File: config.mk
export PLATFORM = asap7
export DESIGN_NAME = two_of_five_tx_flat
export DESIGN_NICKNAME = d
export VERILOG_FILES = /design/src/rtl/two_of_five_tx_if.sv /design/src/rtl/two_of_five_tx.sv /design/src/flat_wrapper.sv
export SDC_FILE = /design/constraint.sdc
export NUM_CORES = 1
export LEC_CHECK = 0
export BUFFER_PORTS_ARGS = -buffer_cell BUFx2_ASAP7_75t_R
export CAP_MARGIN = 40
export CORE_MARGIN = 1
export CORE_UTILIZATION = 40
export CORNER = WC
export CTS_BUF_LIST = BUFx4_ASAP7_75t_R BUFx8_ASAP7_75t_R
export DETAILED_ROUTE_END_ITERATION = 12
export PLACE_DENSITY_LB_ADDON = 0.05
export SLEW_MARGIN = 20
export SYNTH_ARGS = -nofsm -noshare
export SYNTH_HDL_FRONTEND = slang
export SYNTH_SLANG_ARGS = --single-unit
File: constraint.sdc
# times in ps, capacitances in fF
create_clock -name clk -period 1060 [get_ports clk]
set_input_delay 53 -clock clk [delete_from_list [all_inputs] [get_ports clk]]
set_output_delay 53 -clock clk [all_outputs]
set_load 3 [all_outputs]
File: src/rtl/two_of_five_tx_if.sv
// Digit handshake and serial-line bundle for the 2-of-5 transmitter.
// master = digit source / line observer, slave = transmitter.
interface two_of_five_tx_if #(
    parameter int CNT_W = 8
);
    logic [3:0]       digit;
    logic             digit_valid;
    logic             digit_ready;
    logic             out;
    logic             sync;
    logic             data_slot;
    logic             err;
    logic [CNT_W-1:0] sent_count;

    modport master (
        output digit, digit_valid,
        input  digit_ready, out, sync, data_slot, err, sent_count
    );

    modport slave (
        input  digit, digit_valid,
        output digit_ready, out, sync, data_slot, err, sent_count
    );
endinterface

File: src/rtl/two_of_five_tx.sv
// Serial 2-of-5 (7-4-2-1-0) transmitter: one digit per fixed 5-cycle slot,
// slots aligned to reset, FILL word in idle or invalid-digit slots.
module two_of_five_tx #(
    parameter int         MSB_FIRST = 1,
    parameter logic [4:0] FILL      = 5'b00000,
    parameter int         CNT_W     = 8
) (
    input  logic             clk,
    input  logic             rst,
    two_of_five_tx_if.slave  bus
);
    localparam logic W_FILL_FIRST = (MSB_FIRST != 0) ? FILL[4] : FILL[0];

    logic [2:0]       r_slot;
    logic [4:0]       r_shift;
    logic             r_out;
    logic             r_data;
    logic             r_err;
    logic [CNT_W-1:0] r_cnt;

    logic [2:0]       w_slot_nx;
    logic [4:0]       w_shift_nx;
    logic             w_out_nx;
    logic             w_data_nx;
    logic             w_err_nx;
    logic [CNT_W-1:0] w_cnt_nx;

    logic             w_last;
    logic             w_acc;
    logic             w_ok;
    logic [4:0]       w_code;
    logic [4:0]       w_word;
    logic [4:0]       w_src;

    always_comb begin
        w_code = FILL;
        case (bus.digit)
            4'd0: w_code = 5'b11000;
            4'd1: w_code = 5'b00011;
            4'd2: w_code = 5'b00101;
            4'd3: w_code = 5'b00110;
            4'd4: w_code = 5'b01001;
            4'd5: w_code = 5'b01010;
            4'd6: w_code = 5'b01100;
            4'd7: w_code = 5'b10001;
            4'd8: w_code = 5'b10010;
            4'd9: w_code = 5'b10100;
            default: w_code = FILL;
        endcase
    end

    assign w_last = (r_slot == 3'd4);
    assign w_ok   = (bus.digit <= 4'd9);
    assign w_acc  = w_last & bus.digit_valid;
    assign w_word = (w_acc & w_ok) ? w_code : FILL;
    // On the slot boundary the first bit leaves straight from the new word.
    assign w_src  = w_last ? w_word : r_shift;

    always_ff @(posedge clk) begin
        if (rst) begin
            r_slot  <= 3'd4;
            r_shift <= FILL;
            r_out   <= W_FILL_FIRST;
            r_data  <= 1'b0;
            r_err   <= 1'b0;
            r_cnt   <= '0;
        end else begin
            r_slot  <= w_slot_nx;
            r_shift <= w_shift_nx;
            r_out   <= w_out_nx;
            r_data  <= w_data_nx;
            r_err   <= w_err_nx;
            r_cnt   <= w_cnt_nx;
        end
    end

    always_comb begin
        w_slot_nx  = r_slot + 3'd1;
        w_data_nx  = r_data;
        w_err_nx   = 1'b0;
        w_cnt_nx   = r_cnt;
        w_out_nx   = w_src[0];
        w_shift_nx = {1'b0, w_src[4:1]};
        if (MSB_FIRST != 0) begin
            w_out_nx   = w_src[4];
            w_shift_nx = {w_src[3:0], 1'b0};
        end
        if (w_last) begin
            w_slot_nx = 3'd0;
            w_data_nx = w_acc & w_ok;
            w_err_nx  = w_acc & ~w_ok;
            if (w_acc & w_ok)
                w_cnt_nx = r_cnt + 1'b1;
        end
    end

    always_comb begin
        bus.digit_ready = w_last;
        bus.out         = r_out;
        bus.sync        = (r_slot == 3'd0);
        bus.data_slot   = r_data;
        bus.err         = r_err;
        bus.sent_count  = r_cnt;
    end
endmodule
File: src/flat_wrapper.sv
// flat-port wrapper written by rule: the top's interface ports become plain ports
module two_of_five_tx_flat 
#(
    parameter int         MSB_FIRST = 1,
    parameter logic [4:0] FILL      = 5'b00000,
    parameter int         CNT_W     = 8
)
  (clk, rst, bus_digit, bus_digit_valid, bus_digit_ready, bus_out, bus_sync, bus_data_slot, bus_err, bus_sent_count);
  two_of_five_tx_if #(.CNT_W(CNT_W)) bus_i ();
  input  logic clk;
  input  logic rst;
  input wire logic [$bits(bus_i.digit)-1:0] bus_digit;
  input wire logic [$bits(bus_i.digit_valid)-1:0] bus_digit_valid;
  output wire logic [$bits(bus_i.digit_ready)-1:0] bus_digit_ready;
  output wire logic [$bits(bus_i.out)-1:0] bus_out;
  output wire logic [$bits(bus_i.sync)-1:0] bus_sync;
  output wire logic [$bits(bus_i.data_slot)-1:0] bus_data_slot;
  output wire logic [$bits(bus_i.err)-1:0] bus_err;
  output wire logic [$bits(bus_i.sent_count)-1:0] bus_sent_count;
  assign bus_i.digit = bus_digit;
  assign bus_i.digit_valid = bus_digit_valid;
  assign bus_digit_ready = bus_i.digit_ready;
  assign bus_out = bus_i.out;
  assign bus_sync = bus_i.sync;
  assign bus_data_slot = bus_i.data_slot;
  assign bus_err = bus_i.err;
  assign bus_sent_count = bus_i.sent_count;
  two_of_five_tx #(.MSB_FIRST(MSB_FIRST), .FILL(FILL), .CNT_W(CNT_W)) u_core (.clk(clk), .rst(rst), .bus(bus_i));
endmodule
==> flow_summary_export.csv, run 1 <==
group,metric,value,unit
sta,finalSetupViolCount,0,
layout,layout_common_cells,"INVx1 (20), BUFx2 (19), DFFHQNx1 (18)",
placement,place.detailed.hpwl,163,um
clocking,htreeDepth,1,
synthesis,postSynthAreaPerCell,0.126,um^2
drt,dr.pass1.iters,2,
clocking,cts_hold_buffers,0,
pwr,powerDensity,2980,nW/um^2
clocking,clkLatencyLatePin,72,ps
synthesis,synth_xor_xnor_area_share,0.0569,
synthesis,synth-adder-area-share,0.00932,
drt,wirelength,203,um
placement,gp_congestion,0.472,
synthesis,synth.distinct_cells,28,
synthesis,ys.flop_type,"DFFHQNx1",
drt,via_per_inst,5.36,
layout,syn_to_final_growth,14.4,%
synthesis,yosysSeqAreaShare,0.373,
synthesis,synth_nets,119,
layout,multiInputGateArea,6.90,um^2
layout,register_area,5.25,um^2
run,maxCapViolations,0,
synthesis,synth_comb_area_leader,"simple AND/OR/NAND/NOR gates",
layout,nets,132,
setup_path,cp.arrival,469,ps
sta,timing.final.crit_share,0.375,
synthesis,yosys.area_share.simple,0.248,
global_routing,grt_pass1_vias,830,
floorplan,dieArea,62.9,um^2
sta,hold_viol,0,
sta,setup_ws,662,ps
layout,final_core_util,0.483,
synthesis,synth_warnings,1,
sta,finClkSkew,3.52,ps
setup_path,end_kind,"register",
global_routing,grt_max_degree,12,
clocking,cts.clk_slew.worst_paths,31,ps
setup_path,cp_max_fo,11,
sta,tns,0,ps
clocking,cts_setup_buffers,0,
drt,vias,890,
setup_path,cp.required,1131,ps
floorplan,die_w,7.93,um
global_routing,grt_overflow_total,0,
drt,drc_errors,0,
drt,wl_per_cell,1.22,um
sta,worst_pin_slew,134,ps
clocking,root_buffer,"BUFx4",
clocking,clock_sinks,18,
synthesis,synth_compound_area_frac,0.175,
floorplan,die_height,7.93,um
sta,rsz0062_at_grt,"no",
synthesis,synth-seq-cells,18,
pwr,max-vdd-ir-drop,1.49,mV
sta,maxSlewViolCount,0,
layout,fillers,192,
setup_path,cpPeakStageDelay,116,ps
sta,slew_headroom,0.581,
floorplan,initial_core_util,0.422,
setup_path,path_class,"register to register",
layout,layout_commonest_cell,"INVx1",
setup_path,worstPathCellList,"NAND2x1 > OR4x1 > OR5x2 > AND3x2",
pwr,p_leak,192,nW
sta,max_freq,2510,MHz
drt,drt_iter0_markers,8,
min_path,hold_class,"input pin to register",
synthesis,synthArstFlopShare,0,
clocking,cts_buffers,3,
synthesis,synth_cells,112,
placement,pre_cts_ws,665,ps
layout,drive_gt1_frac,0.379,
floorplan,io_pins,20,
sta,final.min_clock_period,398,ps
drt,final_antenna_net_count,0,
placement,portBuffers,19,
setup_path,crit_path_top_delay_cell,"DFFHQNx1",
floorplan,coreArea,33.4,um^2
synthesis,syn_area,14.1,um^2
clocking,ctsResizeCount,0,
global_routing,grt_pass1_wl,345,um
setup_path,start_kind,"register",
clocking,clk_path_buf_depth,2,
status,outcome,"finished, final reports clean",
pwr,power.total,0.0480,mW
floorplan,row_count,21,
global_routing,grt_usage,0.0433,
clocking,cts_tree,"done",
layout,antennaDiodeCount,0,
[final cells by class]
| class | count | share of cell area |
|---|---|---|
| well taps | 42 | 0.0760 |
| repair buffers | 19 | 0.0860 |
| multi-input cells | 63 | 0.428 |
| inverters | 20 | 0.0543 |
| flip-flops and latches | 18 | 0.326 |
| clock buffers | 4 | 0.0299 |
[registers in the layout (all words and copies together) (netlist names)]
| name | cells |
|---|---|
| u_core.r_shift | 4 |
| u_core.bus.sent_count | 8 |
| u_core.bus.data_slot | 1 |
| u_core.bus.out | 1 |
| u_core.bus.err | 1 |
| u_core.r_slot | 3 |
[cells by family (layout without fill, tap and decap cells)]
kind of cell,count (synthesis),count (layout)
AND/OR/NAND/NOR,37,37
buffers and inverters,31,43
AO/OA/AOI/OAI,20,20
flip-flops,18,18
XOR/XNOR,5,5
adder cells (fa/ha/maj),1,1
[where the power goes]
| group | internal [mW] | total [mW] | switching [mW] |
|---|---|---|---|
| Clock | 0.00646 | 0.0112 | 0.00472 |
| Sequential | 0.0191 | 0.0219 | 0.00271 |
| Combinational | 0.00749 | 0.0150 | 0.00737 |
[metrics by stage]
step	hold slack [ps]	area, um^2	cells
floorplan	61.8	14.1	112
global placement	69.7	15.6	162
detailed placement	69.8	15.6	162
CTS	16.9	16.1	166
global route	17.4	16.1	166
finish	17.4	16.1	166
[routing by layer]
metal / routed length (um) / global-route usage / vias to the layer above / share of wire
M4: 21 / 0.0234 / 8 / 0.10
M2: 94 / 0.106 / 450 / 0.46
M1: - / - / 396 / -
M5: 5 / 0.0157 / 0 / 0.025
M3: 81 / 0.0692 / 36 / 0.40
M6: 0 / 0 / 0 / 0
M7: 0 / 0 / - / 0
[final timing paths]
kind                                                              end                          from  slack [ps]  cells past startpoint
worst max-delay path            u_core.bus.sent_count[6]$_SDFFE_PP0P_   u_core.r_slot[0]$_SDFF_PP0_         662                      4
worst min-delay path                      u_core.r_slot[2]$_SDFF_PP1_                           rst          17                      2
worst max register to register  u_core.bus.sent_count[6]$_SDFFE_PP0P_   u_core.r_slot[0]$_SDFF_PP0_         662                      4
worst min register to register              u_core.bus.out$_SDFF_PP0_  u_core.r_shift[4]$_SDFF_PP0_          70                      1
[critical path: cells and delay by family, from the launching register on]
kind / cells / cell delay, ps
DFF: 1 / 116
and+or+nand+nor: 4 / 279
[Yosys cell counts (all sizes together) (2+ instances only)]
cell,count,share of area
NAND2,2,0.012
OA211,4,0.033
OAI22,3,0.031
AND3,8,0.052
AO21,3,0.019
OAI21,7,0.058
AND2,2,0.012
OR4,6,0.046
DFFHQN,18,0.37
XNOR2,3,0.034
NOR2,4,0.025
BUF,11,0.076
XOR2,2,0.023
OR3,8,0.050
INV,20,0.062
OR2,4,0.027
Power figures use the tool's default switching activity.
==> inputs of run 2 (changes only) <==
--- a/config.mk
+++ b/config.mk
@@ -5,6 +5,7 @@
 export SDC_FILE = /design/constraint.sdc
 export NUM_CORES = 1
 export LEC_CHECK = 0
+export ABC_AREA = 1
 export BUFFER_PORTS_ARGS = -buffer_cell BUFx2_ASAP7_75t_R
 export CAP_MARGIN = 40
 export CORE_MARGIN = 1
==> constraint.sdc (replaced) <==
# times in ps, capacitances in fF
create_clock -name clk -period 380 [get_ports clk]
set_input_delay 19 -clock clk [delete_from_list [all_inputs] [get_ports clk]]
set_output_delay 19 -clock clk [all_outputs]
set_load 3 [all_outputs]
==> run 2 against run 1 <==
Compared with the run above: first-iteration DRC count stayed put; via count increased by 6.1%; sequential power grew to 2.6 times the previous value; largest power group unchanged; highest routed layer unchanged; core utilization increased by 2.2 points; die area increased by 6.2%.
==> flow_summary_export.csv, run 2 <==
group,metric,value,unit
status,outcome,"finished, final reports clean",
synthesis,synth_top_area_cell,"DFFHQNx1",
setup_path,cp_max_fo,9,
layout,drive_gt1_frac,0.368,
drt,final_antenna_net_count,0,
setup_path,regToRegSetupSlack,46,ps
sta,timing.final.crit_share,0.880,
clocking,cts_setup_buffers,0,
synthesis,syn_area,15.3,um^2
clocking,clkLatencyLatePin,72,ps
sta,hold_ws,13.2,ps
setup_path,r2r_end,"u_core.bus.sent_count[6]$_SDFFE_PP0P_",
sta,tns,0,ps
drt,drt_iter0_markers,8,
pwr,powerDensity,6660,nW/um^2
synthesis,synth.distinct_cells,26,
clocking,cts_hold_buffers,2,
pwr,p_comb_frac,0.332,
layout,nets,153,
floorplan,row_count,22,
sta,maxSlewViolCount,0,
global_routing,grt_max_degree,11,
setup_path,start_kind,"register",
drt,drc_errors,0,
layout,largest_reg_flops,8,
placement,portBuffers,19,
clocking,clk_path_buf_depth,2,
placement,pre_cts_ws,45.5,ps
clocking,htreeDepth,1,
synthesis,ys.flop_type,"DFFHQNx1",
sta,slew_headroom,0.700,
setup_path,worstSetupStartpoint,"u_core.r_slot[0]$_SDFF_PP0_",
clocking,cts_tree,"done",
pwr,max-vdd-ir-drop,2.18,mV
placement,place.detailed.hpwl,189,um
global_routing,grt_pass1_vias,1022,
sta,hold_viol,0,
drt,via_per_inst,5.02,
placement,gp_congestion,0.487,
pwr,power.total,0.122,mW
sta,max_freq,2990,MHz
sta,worst_pin_slew,96.0,ps
floorplan,dieArea,66.8,um^2
synthesis,synth_nets,128,
synthesis,synthTopCellsByArea,"DFFHQNx1 (34%), NAND2x1 (8.6%), NOR2x1 (6.9%)",
setup_path,reg2reg_depth,6,
pwr,p_int,0.0795,mW
synthesis,yosysSeqAreaShare,0.344,
synthesis,synth_top_area_frac,0.344,
synthesis,synthTopCellsByCount,"DFFHQNx1 (18), INVx1 (17), NAND2x1 (15), NOR2x1 (12)",
clocking,cts_buffers,3,
clocking,ctsResizeCount,0,
min_path,holdCritStartpoint,"rst",
setup_path,path_class,"register to register",
pwr,switching_share,0.345,
global_routing,grt_pass1_wl,415,um
global_routing,grt_usage,0.0484,
sta,rsz0062_at_grt,"no",
synthesis,synthArstFlopShare,0,
drt,wirelength,227,um
min_path,hold_end,"u_core.bus.sent_count[4]$_SDFFE_PP0P_",
run,maxCapViolations,0,
clocking,clock_sinks,18,
setup_path,cp.arrival,402,ps
pwr,p_leak,209,nW
setup_path,cp.required,448,ps
min_path,hold_class,"input pin to register",
pwr,pwr-share-seq,0.473,
synthesis,synth.most_common_cell,"DFFHQNx1",
sta,finalSetupViolCount,0,
sta,finClkSkew,3.87,ps
floorplan,die_height,8.17,um
synthesis,synth_cells,121,
sta,setup_ws,45.6,ps
layout,layout_common_cells,"BUFx2 (21), DFFHQNx1 (18), INVx1 (17)",
clocking,root_buffer,"BUFx4",
clocking,cts.clk_slew.worst_paths,30,ps
setup_path,rr_startpoint,"u_core.r_slot[0]$_SDFF_PP0_",
min_path,hold_depth,3,
floorplan,coreArea,36.2,um^2
layout,syn_to_final_growth,20.0,%
synthesis,postSynthAreaPerCell,0.126,um^2
drt,wl_per_cell,1.21,um
layout,antennaDiodeCount,0,
floorplan,initial_core_util,0.421,
synthesis,synth_warnings,1,
drt,dr.pass1.iters,2,
global_routing,grt_overflow_total,0,
floorplan,io_pins,20,
setup_path,end_kind,"register",
synthesis,synth-seq-cells,18,
pwr,power_switching,0.0420,mW
layout,layout_commonest_cell,"BUFx2",
pwr,clockPowerShare,0.195,
sta,final.min_clock_period,334,ps
drt,vias,944,
floorplan,die_w,8.17,um
run 2: changes by cell type after synthesis, sizes merged, moves of 4 or more:
cell | before | now
AO21 | 3 | 7
NOR2 | 4 | 17
OR2 | 4 | 0
OR4 | 6 | 0
OAI21 | 7 | 3
AOI21 | 0 | 6
NAND2 | 2 | 19
OA211 | 4 | 0
BUF | 11 | 1
OR3 | 8 | 2
run 2: metrics by stage:
step / cell area (um^2) / instances / util
after floorplan: 15.3 / 121 / -
after global placement: 17.8 / 183 / 0.492
after detailed placement: 17.8 / 183 / 0.492
after CTS: 18.3 / 188 / 0.505
after global routing: 18.3 / 188 / 0.505
final: 18.3 / 188 / 0.505
run 2: routing by layer:
| layer | global-route usage | up-vias | routed length (um) | share of wire |
|---|---|---|---|---|
| M1 | - | 425 | - | - |
| M2 | 0.0987 | 480 | 94 | 0.41 |
| M4 | 0.0198 | 10 | 14 | 0.062 |
| M7 | 0 | - | 0 | 0 |
| M3 | 0.0978 | 29 | 110 | 0.48 |
| M6 | 0 | 0 | 0 | 0 |
| M5 | 0.0201 | 0 | 8 | 0.035 |
run 2: cell type report:
type	count	area (um^2)
clock buffer	3	0.306
fill	196	17.9
inverter	23	1.09
multi-input combinational	79	8.84
sequential	18	5.25
tap	44	1.28
timing repair buffer	21	1.53
run 2: worst max path at each step:
stage | depth (start not counted) | endpoint
5_1_grt | 6 | u_core.bus.sent_count[6]$_SDFFE_PP0P_
3_3_place_gp | 7 | u_core.bus.sent_count[6]$_SDFFE_PP0P_
4_1_cts | 7 | u_core.bus.sent_count[6]$_SDFFE_PP0P_
3_5_place_dp | 7 | u_core.bus.sent_count[6]$_SDFFE_PP0P_
6_report | 6 | u_core.bus.sent_count[6]$_SDFFE_PP0P_
2_1_floorplan | 6 | u_core.bus.sent_count[0]$_SDFFE_PP0P_
run 2: worst max-delay path: stages (launching register included):
cell and delay (ps):
DFFHQNx1 112, NAND2x2 40, NOR3x1 38, NAND2x2 57
NOR2x1 31, AOI21x1 28, NOR2x2 21
run 2: cells by family after synthesis:
logic type,synth area share
compound gates,0.171
xor+xnor,0.0526
fa+ha+maj,0.00860
buf+inv,0.0765
flops,0.344
simple gates,0.347
run 2: power by group through the flow:
stage / combinational (mW) / clock [mW] / sequential [mW]
after detailed placement: 0.0407 / 0 / 0.0594
after floorplan: 0.0332 / 0 / 0.0589
final: 0.0405 / 0.0237 / 0.0576
after global placement: 0.0406 / 0 / 0.0593
after CTS: 0.0411 / 0.0246 / 0.0576
after global routing: 0.0425 / 0.0258 / 0.0581
==> inputs of run 3 (changes only) <==
--- a/config.mk
+++ b/config.mk
@@ -11,7 +11,7 @@
 export CORE_MARGIN = 1
 export CORE_UTILIZATION = 40
 export CORNER = WC
-export CTS_BUF_LIST = BUFx4_ASAP7_75t_R BUFx8_ASAP7_75t_R
+export CTS_BUF_LIST = BUFx8_ASAP7_75t_R
 export DETAILED_ROUTE_END_ITERATION = 12
 export PLACE_DENSITY_LB_ADDON = 0.05
 export SLEW_MARGIN = 20
==> run 3 against run 2 <==
Compared with the run above: non-clock buffer count shrank 2; total power grew 8.7%; sequential share of layout area decreased by 0.11 points; critical path depth unchanged; flip-flop and latch count unchanged; die area did not move; critical endpoint unchanged; largest power group unchanged.
==> flow_summary_export.csv, run 3 (same netlist as run 2, synthesis figures left out) <==
group,metric,value,unit
clocking,cts_buffers,3,
global_routing,gr-usage-m4,0.0223,
layout,fillers,197,
drt,drc_errors,0,
pwr,power_switching,0.0427,mW
clocking,htreeDepth,1,
clocking,clkLatencyLatePin,62,ps
global_routing,grt_max_degree,11,
sta,worst_pin_slew,96.0,ps
floorplan,row_count,22,
drt,via_per_inst,5.02,
setup_path,path_class,"register to register",
run,maxCapViolations,0,
floorplan,io_pins,20,
global_routing,top_usage_layer,"M2",
sta,tns,0,ps
sta,timing.final.crit_share,0.874,
drt,drt_iter0_markers,2,
clocking,ctsResizeCount,0,
sta,max_freq,3010,MHz
global_routing,grt_pass1_vias,1012,
layout,final_cell_area,18.4,um^2
pwr,powerDensity,7210,nW/um^2
floorplan,initial_core_util,0.421,
drt,wl_per_cell,1.22,um
setup_path,cp.required,437,ps
floorplan,dieArea,66.8,um^2
setup_path,cp_max_fo,9,
pwr,p_leak,212,nW
pwr,pwr-share-seq,0.437,
clocking,clock_sinks,18,
pwr,max-vdd-ir-drop,2.50,mV
global_routing,grt_overflow_total,0,
clocking,cts_hold_buffers,0,
sta,finClkSkew,2.00,ps
drt,dr.pass1.iters,2,
placement,place.detailed.hpwl,189,um
sta,final.min_clock_period,332,ps
layout,nets,151,
global_routing,grt_usage,0.0491,
clocking,clk_path_buf_depth,2,
setup_path,cp.arrival,389,ps
sta,slew_headroom,0.700,
setup_path,end_kind,"register",
clocking,cts_setup_buffers,0,
sta,hold_viol,0,
drt,final_antenna_net_count,0,
global_routing,m3_usage,0.0974,
floorplan,die_height,8.17,um
clocking,cts.clk_slew.worst_paths,20,ps
sta,finalSetupViolCount,0,
pwr,p_comb_frac,0.304,
drt,m4_length,13,um
min_path,hold_class,"input pin to register",
layout,syn_to_final_growth,20.5,%
pwr,switching_share,0.323,
global_routing,use_m2,0.0976,
layout,drive_gt1_frac,0.359,
drt,wirelength_m2,96,um
sta,maxSlewViolCount,0,
floorplan,die_w,8.17,um
status,outcome,"finished, final reports clean",
sta,rsz0062_at_grt,"no",
layout,antennaDiodeCount,0,
placement,portBuffers,19,
layout,largest_reg_flops,8,
drt,wirelength,227,um
drt,m3_wirelength,107,um
placement,gp_congestion,0.487,
floorplan,coreArea,36.2,um^2
pwr,p_int,0.0894,mW
global_routing,grt_pass1_wl,414,um
setup_path,start_kind,"register",
clocking,root_buffer,"BUFx8",
placement,placed_area,17.8,um^2
layout,layout_common_cells,"BUFx2 (19), DFFHQNx1 (18), INVx1 (17)",
pwr,clockPowerShare,0.259,
drt,vias,934,
layout,layout_commonest_cell,"BUFx2",
clocking,cts_tree,"done",
## run 3: changes by cell type in the layout (fill, tap and decap cells not counted), sizes merged
cell  change
BUF       -2
## run 3: area by class of cell
class / instances / area [um^2] / area share
clock buffer: 3 / 0.525 / 0.0286
inverter: 23 / 1.09 / 0.0595
multi-input combinational: 79 / 8.84 / 0.481
sequential: 18 / 5.25 / 0.286
tap: 44 / 1.28 / 0.0698
timing repair buffer: 19 / 1.39 / 0.0754
## run 3: stage by stage
stage	worst slack [ps]	hold slack [ps]	utilization	power (mW)	std cells
2_1_floorplan	50.2	37.8	-	0.0922	121
3_3_place_gp	47.7	70.5	0.492	0.0999	183
3_5_place_dp	45.5	70.2	0.492	0.100	183
4_1_cts	46.9	4.15	0.507	0.134	186
5_1_grt	33.4	4.54	0.507	0.137	186
6_report	47.9	3.97	0.507	0.132	186
## run 3: worst paths after layout
kind	from	to	slack [ps]	cells past startpoint
worst min register to register	u_core.r_shift[2]$_SDFF_PP0_	u_core.r_shift[3]$_SDFF_PP0_	71	1
worst max register to register	u_core.r_slot[0]$_SDFF_PP0_	u_core.bus.sent_count[6]$_SDFFE_PP0P_	48	6
worst min-delay path	rst	u_core.bus.sent_count[4]$_SDFFE_PP0P_	4	2
worst max-delay path	u_core.r_slot[0]$_SDFF_PP0_	u_core.bus.sent_count[6]$_SDFFE_PP0P_	48	6
## run 3: layer usage
layer / vias up / part of all wire
M1: 421 / -
M2: 473 / 0.42
M3: 30 / 0.47
M4: 10 / 0.057
M5: 0 / 0.040
M6: 0 / 0
M7: - / 0
## run 3: critical path: stages (launching register included)
cell	delay, ps
DFFHQNx1	109
NAND2x2	40
NOR3x1	38
NAND2x2	57
NOR2x1	31
AOI21x1	28
NOR2x2	21
## run 3: power by group through the flow
stage	combinational, mW	clock, mW	sequential (mW)
finish	0.0402	0.0343	0.0579
global route	0.0422	0.0365	0.0583
detailed placement	0.0407	0	0.0594
CTS	0.0409	0.0351	0.0579
floorplan	0.0332	0	0.0589
global placement	0.0406	0	0.0593
